$ cat src/rtl/mem_port_bridge.sv
// mem_port_bridge: registers one CPU memory request at a time, aligns sub-word
// store data and byte enables to the addressed byte lane, drives a
// request/response physical memory port and returns exactly one mem_resp pulse
// per request. A WAIT-state watchdog aborts a stalled access and sets a sticky
// bus_error flag, which is also set when a read and a write are requested together.
module mem_port_bridge #(
    parameter int unsigned TIMEOUT_CYCLES = 32'd255,
    parameter logic [31:0] ERR_RDATA      = 32'h0000_0000
) (
    input  logic        clk,
    input  logic        rst_n,
    input  logic        mem_read,
    input  logic        mem_write,
    input  logic [31:0] mem_address,
    input  logic [31:0] mem_wdata,
    input  logic [3:0]  mem_byte_enable,
    output logic        mem_resp,
    output logic [31:0] mem_rdata,
    output logic        pmem_read,
    output logic        pmem_write,
    output logic [31:0] pmem_address,
    output logic [31:0] pmem_wdata,
    output logic [3:0]  pmem_byte_enable,
    input  logic        pmem_resp,
    input  logic [31:0] pmem_rdata,
    output logic        busy,
    output logic        bus_error
);

    localparam int unsigned    CNT_W      = (TIMEOUT_CYCLES < 32'd2) ? 1 : $clog2(TIMEOUT_CYCLES + 32'd1);
    localparam logic [CNT_W-1:0] CNT_MAX  = CNT_W'(TIMEOUT_CYCLES);
    localparam logic           TIMEOUT_EN = (TIMEOUT_CYCLES != 32'd0);

    typedef enum logic [2:0] {
        ST_IDLE  = 3'd0,
        ST_ISSUE = 3'd1,
        ST_WAIT  = 3'd2,
        ST_RESP  = 3'd3,
        ST_COOL  = 3'd4
    } state_t;

    state_t             state_r;
    state_t             state_nxt_s;
    logic [CNT_W-1:0]   cnt_r;
    logic               is_write_r;
    logic               accept_s;
    logic               capture_s;
    logic               timeout_s;
    logic               cnt_inc_s;

    // Byte-enable lane alignment; lanes pushed past lane 3 are discarded.
    function automatic logic [3:0] align_mask(input logic [3:0] mask, input logic [1:0] ofs);
        return mask << ofs;
    endfunction

    // Store-data lane alignment; bytes pushed past bit 31 are discarded.
    function automatic logic [31:0] align_data(input logic [31:0] data, input logic [1:0] ofs);
        return data << {ofs, 3'b000};
    endfunction

    // State register.
    always_ff @(posedge clk or negedge rst_n) begin
        if (!rst_n) begin
            state_r <= ST_IDLE;
        end else begin
            state_r <= state_nxt_s;
        end
    end

    // Next-state decode and per-cycle datapath controls.
    always_comb begin
        state_nxt_s = state_r;
        accept_s    = 1'b0;
        capture_s   = 1'b0;
        timeout_s   = 1'b0;
        cnt_inc_s   = 1'b0;
        case (state_r)
            ST_IDLE: begin
                if (mem_read || mem_write) begin
                    accept_s    = 1'b1;
                    state_nxt_s = ST_ISSUE;
                end else begin
                    state_nxt_s = ST_IDLE;
                end
            end
            ST_ISSUE: state_nxt_s = ST_WAIT;
            ST_WAIT: begin
                // A response in the same cycle the watchdog expires still completes normally.
                if (pmem_resp) begin
                    capture_s   = 1'b1;
                    state_nxt_s = ST_RESP;
                end else if (TIMEOUT_EN && (cnt_r == CNT_MAX)) begin
                    timeout_s   = 1'b1;
                    state_nxt_s = ST_RESP;
                end else begin
                    cnt_inc_s   = 1'b1;
                    state_nxt_s = ST_WAIT;
                end
            end
            ST_RESP: state_nxt_s = ST_COOL;
            // The CPU still holds its request during the resp cycle, so it is ignored here.
            ST_COOL: state_nxt_s = ST_IDLE;
            default: state_nxt_s = ST_IDLE;
        endcase
    end

    // WAIT-cycle watchdog counter: 1 on entering WAIT, advanced each WAIT cycle without a response.
    always_ff @(posedge clk or negedge rst_n) begin
        if (!rst_n) begin
            cnt_r <= '0;
        end else if (state_r == ST_ISSUE) begin
            cnt_r <= CNT_W'(1);
        end else if (cnt_inc_s) begin
            cnt_r <= cnt_r + CNT_W'(1);
        end else begin
            cnt_r <= cnt_r;
        end
    end

    // Request latch and physical-port drive; held stable from ISSUE until completion.
    always_ff @(posedge clk or negedge rst_n) begin
        if (!rst_n) begin
            is_write_r       <= 1'b0;
            pmem_read        <= 1'b0;
            pmem_write       <= 1'b0;
            pmem_address     <= 32'h0000_0000;
            pmem_wdata       <= 32'h0000_0000;
            pmem_byte_enable <= 4'b0000;
        end else if (accept_s) begin
            // Simultaneous read and write is resolved as a write.
            is_write_r       <= mem_write;
            pmem_read        <= ~mem_write;
            pmem_write       <= mem_write;
            pmem_address     <= {mem_address[31:2], 2'b00};
            pmem_wdata       <= mem_write ? align_data(mem_wdata, mem_address[1:0]) : 32'h0000_0000;
            pmem_byte_enable <= mem_write ? align_mask(mem_byte_enable, mem_address[1:0]) : 4'b1111;
        end else if (capture_s || timeout_s) begin
            pmem_read        <= 1'b0;
            pmem_write       <= 1'b0;
        end else begin
            pmem_read        <= pmem_read;
            pmem_write       <= pmem_write;
        end
    end

    // Read-data return: captured word or error pattern; writes leave it untouched.
    always_ff @(posedge clk or negedge rst_n) begin
        if (!rst_n) begin
            mem_rdata <= 32'h0000_0000;
        end else if (capture_s && !is_write_r) begin
            mem_rdata <= pmem_rdata;
        end else if (timeout_s && !is_write_r) begin
            mem_rdata <= ERR_RDATA;
        end else begin
            mem_rdata <= mem_rdata;
        end
    end

    // Registered status outputs: completion pulse, busy and sticky error.
    always_ff @(posedge clk or negedge rst_n) begin
        if (!rst_n) begin
            mem_resp  <= 1'b0;
            busy      <= 1'b0;
            bus_error <= 1'b0;
        end else begin
            mem_resp  <= (state_nxt_s == ST_RESP);
            busy      <= (state_nxt_s != ST_IDLE);
            bus_error <= bus_error | timeout_s | (accept_s && mem_read && mem_write);
        end
    end

endmodule

$ cat config.mk
export PLATFORM = ihp-sg13g2
export DESIGN_NAME = mem_port_bridge
export DESIGN_NICKNAME = d
export VERILOG_FILES = /design/src/rtl/mem_port_bridge.sv
export SDC_FILE = /design/constraint.sdc
export NUM_CORES = 1
export LEC_CHECK = 0
export BUFFER_PORTS_ARGS = -buffer_cell sg13g2_buf_2
export CAP_MARGIN = 20
export CORE_UTILIZATION = 39
export DETAILED_ROUTE_END_ITERATION = 10
export GPL_TIMING_DRIVEN = 0
export MAX_ROUTING_LAYER = Metal4
export PLACE_DENSITY_LB_ADDON = 0.2
export SLEW_MARGIN = 15
export SYNTH_ARGS = -nofsm -noshare
export SYNTH_HDL_FRONTEND = slang
export SYNTH_SLANG_ARGS = --single-unit
export TNS_END_PERCENT = 10
$ cat constraint.sdc
create_clock -name clk -period 1.49 [get_ports clk]
set_input_delay 0.0745 -clock clk [delete_from_list [all_inputs] [get_ports clk]]
set_output_delay 0.0745 -clock clk [all_outputs]
set_load 0.05 [all_outputs]
==> run metrics, run 1 <==
Initial Utilization approximately two fifths; pwr/cell area 1090 nW/µm²; DR DRC count 0; CTS Buf Count approximately 50; share of cells above drive strength 1 32.4%; slowest CP cell dfrbpq_1; antenna violations before repair 0; DP Wirelength 18.7 mm; Post-Syn Area between 9000 and 10,000 µm²; slowest stage delay, CP 0.22 ns; Final period util 91.2%; largest net degree at the start of global routing 17; Setup crit start kind flip-flop; final setup fails 0; DRT iter0 DRCs 187; Ports 210; Avg Cell Area, Syn 21.0 µm²; PortBufs 205; cell breakdown of the critical path nand4_1, buf_2, o21ai_1, nand3b_1, buf_4, buf_8, buf_1, a21o_1; CP Buf/Inv Count 4; Placed Area ~12,000 µm²; yosys warns 1; design area 14,500 µm²; GPL Wtd Cong around 0.73; Worst-path clk slew 0.02 ns; CP max FO 8; first-pass GRT wire length roughly 37 mm; Crit path required time 1.74 ns; Max Used Layer Metal4; number of H-tree levels 5; Metal2 wire length 13.8 mm; grt ovf 0; vias in the first global route between 5,000 and 6,000; Layout fillers about 1,100; vias per cell approximately 5.7; Worst-Skew Late Latency approximately 0.37 ns; total number of vias 4,786; num tapcells 0; Die Wd around 190 µm; Lkg Pwr between 0.6 and 0.7 µW; final wirelength around 25 mm; Longest Clk Path Bufs 3; GRT Total Usage between 10 and 15%; max-fanout violation count 1; multi-input logic area between 3000 and 4000 µm²; Nets 940; core utilization of the finished layout between 60 and 70%; Synth area leader dfrbpq_1; Hold WS -0.00436 ns; RSZ-0062 raised after global routing no; status finished, violations left; Max VDD drop between 8 and 9 mV; CTS Root Cell buf_8; Synth cell types 30; routed len/inst 29.4 µm; Die H 190 µm; CP endpoint kind flip-flop; top_reg_cell synth dfrbpq_1; most frequent cells in the layout 212 x buf_2, 115 x dfrbpq_1, 80 x dlygate4sd3_1; 1st-pass router iterations 4; Detail Route Antenna Nets 0; violated checks hold timing, fanout limit; Syn Inst Count roughly 450; diodes inserted 0; row cnt 40; Worst-Margin Slew between 0.3 and 0.4 ns; Area Growth Syn to Fin 54.8%; Synth top area share between 60 and 70%; family with the most delay on the worst path buffers and inverters; PnR Total Power approximately 16,000 µW; skew final slightly above 0.005 ns; commonest non-fill, non-tap cell in the layout buf_2; Final Slew Violations 0; number of synthesized register bits 115; Max Cap Viol 0; fmax ~740 MHz; Hold Vio Cnt, Final 1; register area approximately 5600 µm²; clock tree sinks 115; sequential fraction of the synthesis area 60.2%; Critical Path AT approximately 1.6 ns; Core Area 23,400 µm²; Metal3 routed WL ~10 mm; Tmin final between 1 and 1.5 ns; Rel. slew slack 87.2%; Worst Hold Class in -> reg; DIE AREA between 30,000 and 40,000 µm²; Setup Crit Path Kind reg -> reg; routed wl Metal4 just under 600 µm; CTS tree done; Synth area leaders dfrbpq_1 60%, mux2_1 13%, a21o_1 4.5%
worst reg2reg max path: stages (launching register included):
cell      delay [ns]
dfrbpq_1        0.22
nand4_1         0.14
buf_2           0.13
o21ai_1         0.13
nand3b_1        0.13
buf_4           0.12
buf_8           0.08
buf_1           0.14
a21o_1          0.15
logic make-up (layout without fill, tap and decap cells):
logic type	Yosys count	count (layout)	synth area share [%]
simple gates	126	126	11.7
flops	115	115	60.2
compound gates	92	92	10.6
mux	66	66	13.0
buf+inv	46	445	4.36
other cells	1	2	0.0776
area by class of cell:
type / count / area share [%]
flip-flops and latches: 115 / 38.9
repair buffers: 337 / 24.5
multi-input cells: 284 / 22.8
clock buffers: 49 / 10.4
plain buffers: 32 / 2.29
inverters: 14 / 0.526
clock inverters: 13 / 0.488
tie cells: 2 / 0.100
layer usage:
| metal | up-vias | global-route usage (%) |
|---|---|---|
| Metal3 | 92 | 14.0 |
| Metal2 | 2270 | 23.9 |
| Metal1 | 2424 | - |
| Metal4 | 0 | 0 |
| Metal5 | - | - |
worst paths after layout:
kind | cells past startpoint | slack [ns] | endpoint | startpoint
setup reg to reg | 8 | 0.13 | mem_rdata[3]$_DFFE_PN0P_ | cnt_r[7]$_DFFE_PN0P_
setup / recovery | 8 | 0.13 | mem_rdata[3]$_DFFE_PN0P_ | cnt_r[7]$_DFFE_PN0P_
max in group asynchronous | 4 | 0.83 | pmem_wdata[11]$_DFFE_PN0P_ | rst_n
hold / removal | 3 | -0.004 | pmem_wdata[19]$_DFFE_PN0P_ | mem_wdata[11]
min in group asynchronous | 2 | 0.07 | pmem_write$_DFFE_PN0P_ | rst_n
hold reg to reg | 2 | 0.28 | pmem_read$_DFFE_PN0P_ | pmem_read$_DFFE_PN0P_
cells in the mapped netlist, types with 4 or more instances:
master    number
mux2_1        65
dfrbpq_1     115
buf_1         19
o21ai_1       31
a21oi_1        9
and2_1        36
a21o_1        33
nand2_1       49
a22oi_1       17
buf_2          4
nor2_1        11
buf_4          6
inv_1         14
nand2b_1       5
registers in the layout (all words and copies together), names as in the netlist:
signal            count
bus_error             1
busy                  1
cnt_r                 8
is_write_r            1
mem_rdata            32
mem_resp              1
pmem_address         30
pmem_byte_enable      4
pmem_read             1
pmem_wdata           32
pmem_write            1
state_r               3
stage by stage:
stage / hold WS, ns / setup slack [ns] / setup TNS [ns] / instances
3_5_place_dp: 0.270 / -0.0243 / -0.112 / 697
5_1_grt: 0.000295 / 0.0129 / 0 / 846
3_3_place_gp: 0.268 / -0.260 / -25.78 / 652
4_1_cts: 0.00189 / 0.00502 / 0 / 840
6_report: -0.00436 / 0.131 / 0 / 846
2_1_floorplan: 0.172 / 0.413 / 0 / 447
what timing repair did:
action	in CTS	in global routing
setup buffers	1	6
hold endpoints to repair	83	0
pin swaps	1	2
resized for setup	0	1
setup endpoints to repair	18	50
hold buffers	80	0
power by group:
group	internal, µW	total, µW	switching (µW)
clock network	3200	4450	1250
registers	5930	6340	413
logic	1760	4970	3210
Power figures use the tool's default switching activity.
==> run 2, diff against run 1 <==
Settings changed: ABC_CLOCK_PERIOD_IN_PS from default to 1600.
Clock period 1.49 ns to 1.6 ns, I/O delays scaled along.
==> run 2 against run 1 <==
The run ends with fanout limit unresolved. Die area stayed put. Sequential share of layout area increased by 0.11 points. Hold slack better by 0.014 ns. Final area fell by 0.29%. Cell count decreased by 0.59%. Routed wire length fell by 0.35%. Global-route usage about the same. Clock power fell by 6.7%. Sequential power is 6.9% lower. Total power decreased by 6.9%. Clock skew increased by 0.00052 ns. Via count down 1.6%. Critical path type unchanged. Largest cell class unchanged. Largest power group unchanged.
==> run metrics, run 2 (synthesized netlist as in run 1, its figures left out) <==
DIE AREA 36,100 µm² (unchanged); Metal2 wire length 13.7 mm (was 13.8 mm); skew final 0.00557 ns (was 0.00504 ns); DP Wirelength 18.7 mm (unchanged); commonest non-fill, non-tap cell in the layout buf_2 (unchanged); Max VDD drop 7.58 mV (was 8.14 mV); HP Start mem_wdata[11] (unchanged); largest net degree at the start of global routing 17 (unchanged); Worst-Skew Late Latency 0.37 ns (about the same); crit path capture mem_rdata[3]$_DFFE_PN0P_ (unchanged); Die H 190 µm (unchanged); Pint 10,100 µW (was 10,900 µW); 1st-pass router iterations 4 (unchanged); Max Cap Viol 0 (unchanged); sw frac 30.9% (about the same); setup slack, reg-to-reg 0.14 ns (was 0.13 ns); diodes inserted 0 (unchanged); CTS Root Cell buf_8 (unchanged); Worst Hold Class in -> reg (unchanged); Critical Path AT 1.70 ns (was 1.60 ns); Sw Pwr 4530 µW (was 4870 µW); pwr/cell area 1020 nW/µm² (was 1090 nW/µm²); Logic pwr share 31.5% (about the same); core utilization of the finished layout 61.8% (was 62.0%); CP endpoint kind flip-flop (unchanged); Crit path required time 1.85 ns (was 1.74 ns); GRT Total Usage 12.7% (was 12.8%); Tmin final 1.46 ns (was 1.36 ns); vias per cell 5.60 (was 5.66); Top Registers mem_rdata x32, pmem_wdata x32, pmem_address x30 (unchanged); Area Growth Syn to Fin 54.4% (was 54.8%); Longest Clk Path Bufs 3 (unchanged); Setup Crit Path Kind reg -> reg (unchanged); RSZ-0062 raised after global routing no (unchanged); Ports 210 (unchanged); sequential share of power 40.2% (about the same); max-fanout violation count 1 (unchanged); number of H-tree levels 5 (unchanged); fmax 686 MHz (was 736 MHz); routed wl Metal4 621 µm (was 577 µm); Die Wd 190 µm (unchanged); RR Startpoint cnt_r[6]$_DFFE_PN0P_ (was cnt_r[7]$_DFFE_PN0P_); Core Area 23,400 µm² (unchanged); Rel. slew slack 86.7% (was 87.2%); Final Slew Violations 0 (unchanged); Initial Utilization 40.0% (unchanged); routed len/inst 29.5 µm (was 29.4 µm); row cnt 40 (unchanged); GPL Wtd Cong 0.734 (unchanged); worst reg2reg path endpoint mem_rdata[3]$_DFFE_PN0P_ (unchanged); DR DRC count 0 (unchanged); Total Negative Setup Slacks 0 ns (unchanged); clock tree sinks 115 (unchanged); CTS tree done (unchanged); Hold WS 0.00965 ns (was -0.00436 ns); share of cells above drive strength 1 32.2% (was 32.4%); final wirelength 24.8 mm (was 24.9 mm); most frequent cells in the layout 209 x buf_2, 115 x dfrbpq_1, 80 x dlygate4sd3_1 (was 212 x buf_2, 115 x dfrbpq_1, 80 x dlygate4sd3_1); status finished, violations left (unchanged); Hold Vio Cnt, Final 0 (was 1); setup slack after placement 0.0857 ns (was -0.0243 ns); Metal3 routed WL 10.4 mm (was 10.5 mm); Final period util 91.1% (was 91.2%); final worst-path setup slack 0.142 ns (was 0.131 ns); final setup fails 0 (unchanged); Setup crit start kind flip-flop (unchanged); PortBufs 205 (unchanged); num tapcells 0 (unchanged); Worst-path clk slew 0.02 ns (about the same); DRT iter0 DRCs 232 (was 187); Nets 935 (was 940); clock power share 28.3% (was 28.2%); CTS Buf Count 49 (unchanged); antenna violations before repair 0 (unchanged); total number of vias 4,708 (was 4,786); CP max FO 8 (unchanged); R2R depth 7 (was 8); cts repair resizes 0 (unchanged); Detail Route Antenna Nets 0 (unchanged); grt ovf 0 (unchanged); violated checks fanout limit (was hold timing, fanout limit); vias in the first global route 5,049 (was 5,069); Worst-Margin Slew 0.334 ns (was 0.320 ns); Lkg Pwr 0.701 µW (was 0.697 µW); first-pass GRT wire length 37.0 mm (was 37.1 mm); Worst Setup SP cnt_r[6]$_DFFE_PN0P_ (was cnt_r[7]$_DFFE_PN0P_)
## run 2: cell count changes in the layout (fill, tap and decap cells not counted), sizes merged
cell  previous run  this run
buf            338       333
## run 2: how the worst min path moves through the flow
stage,endpoint,slack [ns],cells after the start
2_1_floorplan,bus_error$_DFF_PN0_,0.18,0
3_3_place_gp,pmem_address[16]$_DFFE_PN0P_,0.27,2
3_5_place_dp,pmem_address[10]$_DFFE_PN0P_,0.28,2
4_1_cts,pmem_wdata[20]$_DFFE_PN0P_,0.004,3
5_1_grt,pmem_wdata[21]$_DFFE_PN0P_,0.006,3
6_report,pmem_wdata[19]$_DFFE_PN0P_,0.01,3
## run 2: metal layers
layer   up-vias  part of all wire, %  global-route usage [%]
Metal1     2409                    -                       -
Metal3       75                   42                    14.0
Metal4        0                  2.5                       0
Metal5        -                    0                       -
Metal2     2224                   55                    23.8
## run 2: layout make-up
class | instances | area [µm²]
plain buffers | 32 | 332
clock buffers | 49 | 1500
clock inverters | 13 | 70.8
fillers | 1143 | 8920
inverters | 14 | 76.2
multi-input cells | 284 | 3310
flip-flops and latches | 115 | 5630
tie cells | 2 | 14.5
repair buffers | 332 | 3510
## run 2: critical path, stage by stage (launching register included)
cell      delay [ns]
dfrbpq_1        0.22
nand4_1         0.28
o21ai_1         0.21
nand3b_1        0.14
buf_4           0.12
buf_8           0.08
buf_1           0.13
a21o_1          0.15
## run 2: power by group through the flow
stage	registers, µW	clock network [µW]	logic (µW)
6_report	5900	4150	4630
5_1_grt	6000	4350	4890
4_1_cts	5910	4170	4650
3_5_place_dp	5930	0	4530
3_3_place_gp	5920	0	4380
2_1_floorplan	7630	0	1290
## run 2: per-stage QoR
| step | total power, µW | std cells | cell area (µm²) |
|---|---|---|---|
| 2_1_floorplan | 8920 | 447 | 9360 |
| 3_3_place_gp | 10300 | 652 | 11200 |
| 3_5_place_dp | 10500 | 697 | 11600 |
| 4_1_cts | 14700 | 838 | 14400 |
| 5_1_grt | 15200 | 841 | 14400 |
| 6_report | 14700 | 841 | 14400 |
## run 2: what timing repair did
item | 4_1_cts | 5_1_grt
endpoints found under the hold margin | 82 | 1
hold buffers | 79 | 1
setup buffers | 0 | 2
endpoints found under the setup margin | 0 | 22
==> run 3, diff against run 2 <==
Settings changed: REMOVE_ABC_BUFFERS from default to 1.
==> run 3 against run 2 <==
Setup slack lost 0.041 ns. Clock power is essentially flat. Cell count shrank 0.12%. Hold slack gained 0.042 ns. Non-clock buffer count shrank 1. Clock skew grew 0.014 ns. The flow still finishes with violations (fanout limit). Highest routed layer unchanged. Critical path depth is the same. Critical path type unchanged. Count of clock-buffer cells in the layout is the same.
==> run metrics, run 3 (synthesized netlist as in run 1, its figures left out) <==
Setup crit start kind flip-flop (unchanged); GPL Wtd Cong 0.721 (was 0.734); Longest Clk Path Bufs 3 (unchanged); Critical Path AT 1.75 ns (was 1.70 ns); final wirelength 25.5 mm (was 24.8 mm); vias in the first global route 5,120 (was 5,049); largest net degree at the start of global routing 17 (unchanged); Worst-path clk slew 0.02 ns (about the same); Worst-Skew Late Latency 0.38 ns (was 0.37 ns); RR Startpoint cnt_r[0]$_DFFE_PN0P_ (was cnt_r[6]$_DFFE_PN0P_); max-fanout violation count 1 (unchanged); grt ovf 0 (unchanged); crit path capture mem_rdata[2]$_DFFE_PN0P_ (was mem_rdata[3]$_DFFE_PN0P_); CP max FO 8 (unchanged); most frequent cells in the layout 212 x buf_2, 115 x dfrbpq_1, 83 x dlygate4sd3_1 (was 209 x buf_2, 115 x dfrbpq_1, 80 x dlygate4sd3_1); final setup fails 0 (unchanged); status finished, violations left (unchanged); DR DRC count 0 (unchanged); routed len/inst 30.3 µm (was 29.5 µm); CP endpoint kind flip-flop (unchanged); worst reg2reg path endpoint mem_rdata[2]$_DFFE_PN0P_ (was mem_rdata[3]$_DFFE_PN0P_); Final Slew Violations 0 (unchanged); number of H-tree levels 5 (unchanged); Crit path required time 1.85 ns (about the same); Worst Setup SP cnt_r[0]$_DFFE_PN0P_ (was cnt_r[6]$_DFFE_PN0P_); skew final 0.0192 ns (was 0.00557 ns); Ports 210 (unchanged); Worst Hold Class in -> reg (unchanged); DP Wirelength 18.2 mm (was 18.7 mm); Core Area 23,400 µm² (unchanged); commonest non-fill, non-tap cell in the layout buf_2 (unchanged); final worst-path setup slack 0.101 ns (was 0.142 ns); setup slack, reg-to-reg 0.10 ns (was 0.14 ns); Die H 190 µm (unchanged); total number of vias 4,659 (was 4,708); pwr/cell area 1020 nW/µm² (about the same); Detail Route Antenna Nets 0 (unchanged); CTS Root Cell buf_8 (unchanged); Tmin final 1.50 ns (was 1.46 ns); Area Growth Syn to Fin 53.7% (was 54.4%); DIE AREA 36,100 µm² (unchanged); Top Registers mem_rdata x32, pmem_wdata x32, pmem_address x30 (unchanged); GRT Total Usage 13.1% (was 12.7%); fmax 667 MHz (was 686 MHz); setup slack after placement -0.0891 ns (was 0.0857 ns); 1st-pass router iterations 4 (unchanged); num tapcells 0 (unchanged); Final period util 93.7% (was 91.1%); DRT iter0 DRCs 214 (was 232); Worst-Margin Slew 0.331 ns (was 0.334 ns); Die Wd 190 µm (unchanged); Hold Vio Cnt, Final 0 (unchanged); diodes inserted 0 (unchanged); fin cells 840 (was 841); Setup Crit Path Kind reg -> reg (unchanged); antenna violations before repair 0 (unchanged); CTS Buf Count 49 (unchanged); Lkg Pwr 0.706 µW (was 0.701 µW); row cnt 40 (unchanged); R2R depth 7 (unchanged); dpl cells 685 (was 697); violated checks fanout limit (unchanged); vias per cell 5.55 (was 5.60); share of cells above drive strength 1 31.5% (was 32.2%); Rel. slew slack 86.8% (was 86.7%); Nets 934 (was 935); Max VDD drop 11.3 mV (was 7.58 mV); first-pass GRT wire length 38.0 mm (was 37.0 mm); PortBufs 207 (was 205); Initial Utilization 40.0% (unchanged); clock tree sinks 115 (unchanged); CTS tree done (unchanged); Max Cap Viol 0 (unchanged)
## run 3: worst min path at each step
stage / from / to / slack, ns / cells past startpoint
after floorplan: rst_n / bus_error$_DFF_PN0_ / 0.18 / 0
after global placement: mem_wdata[5] / pmem_wdata[5]$_DFFE_PN0P_ / 0.26 / 3
after detailed placement: mem_wdata[0] / pmem_wdata[0]$_DFFE_PN0P_ / 0.27 / 3
after CTS: pmem_resp / cnt_r[1]$_DFFE_PN0P_ / 0.04 / 5
after global routing: mem_wdata[22] / pmem_wdata[22]$_DFFE_PN0P_ / 0.06 / 4
final: pmem_resp / cnt_r[1]$_DFFE_PN0P_ / 0.05 / 5
## run 3: metal layers
metal	vias to the layer above	GRT usage, %	wire length [µm]
Metal1	2405	-	-
Metal2	2198	23.6	13800
Metal3	56	15.0	11400
Metal4	0	0	234
Metal5	-	-	0
## run 3: worst max-delay path, cell delays in order, from the launching register on
cell      delay (ns)
dfrbpq_1        0.22
nand4_1         0.22
o21ai_1         0.20
nand3b_1        0.18
buf_1           0.15
buf_1           0.14
buf_2           0.14
a21o_1          0.13
## run 3: timing repair
item	CTS	global route
gates cloned	0	0
endpoints found under the hold margin	85	0
resized for setup	2	3
hold buffers	83	0
setup endpoints to repair	16	43
pin swaps	1	6
setup buffers	1	9
## run 3: layout make-up
cell class	instances	area (µm²)
Tie cell	2	14.5
Inverter	14	76.2
Clock buffer	49	1500
Fill cell	1112	8990
Sequential cell	115	5630
Timing Repair Buffer	363	3770
Multi-Input combinational cell	284	3310
Clock inverter	13	70.8
## run 3: where the power goes
group | internal [µW] | switching (µW) | total [µW]
Sequential | 5520 | 391 | 5910
Clock | 2980 | 1180 | 4160
Combinational | 1590 | 3030 | 4610
## run 3: per-stage QoR
step                      cell area, µm²  utilization [%]  setup TNS, ns  total power [µW]  hold WS [ns]
after floorplan                     9030                -         -92.09              8960         0.177
after global placement             10900             46.7        -204.46             10100         0.265
after detailed placement           11400             48.6          -1.54             10400         0.272
after CTS                          14300             61.2              0             14700        0.0387
after global routing               14400             61.5        -0.0322             15200        0.0586
final                              14400             61.5              0             14700        0.0521
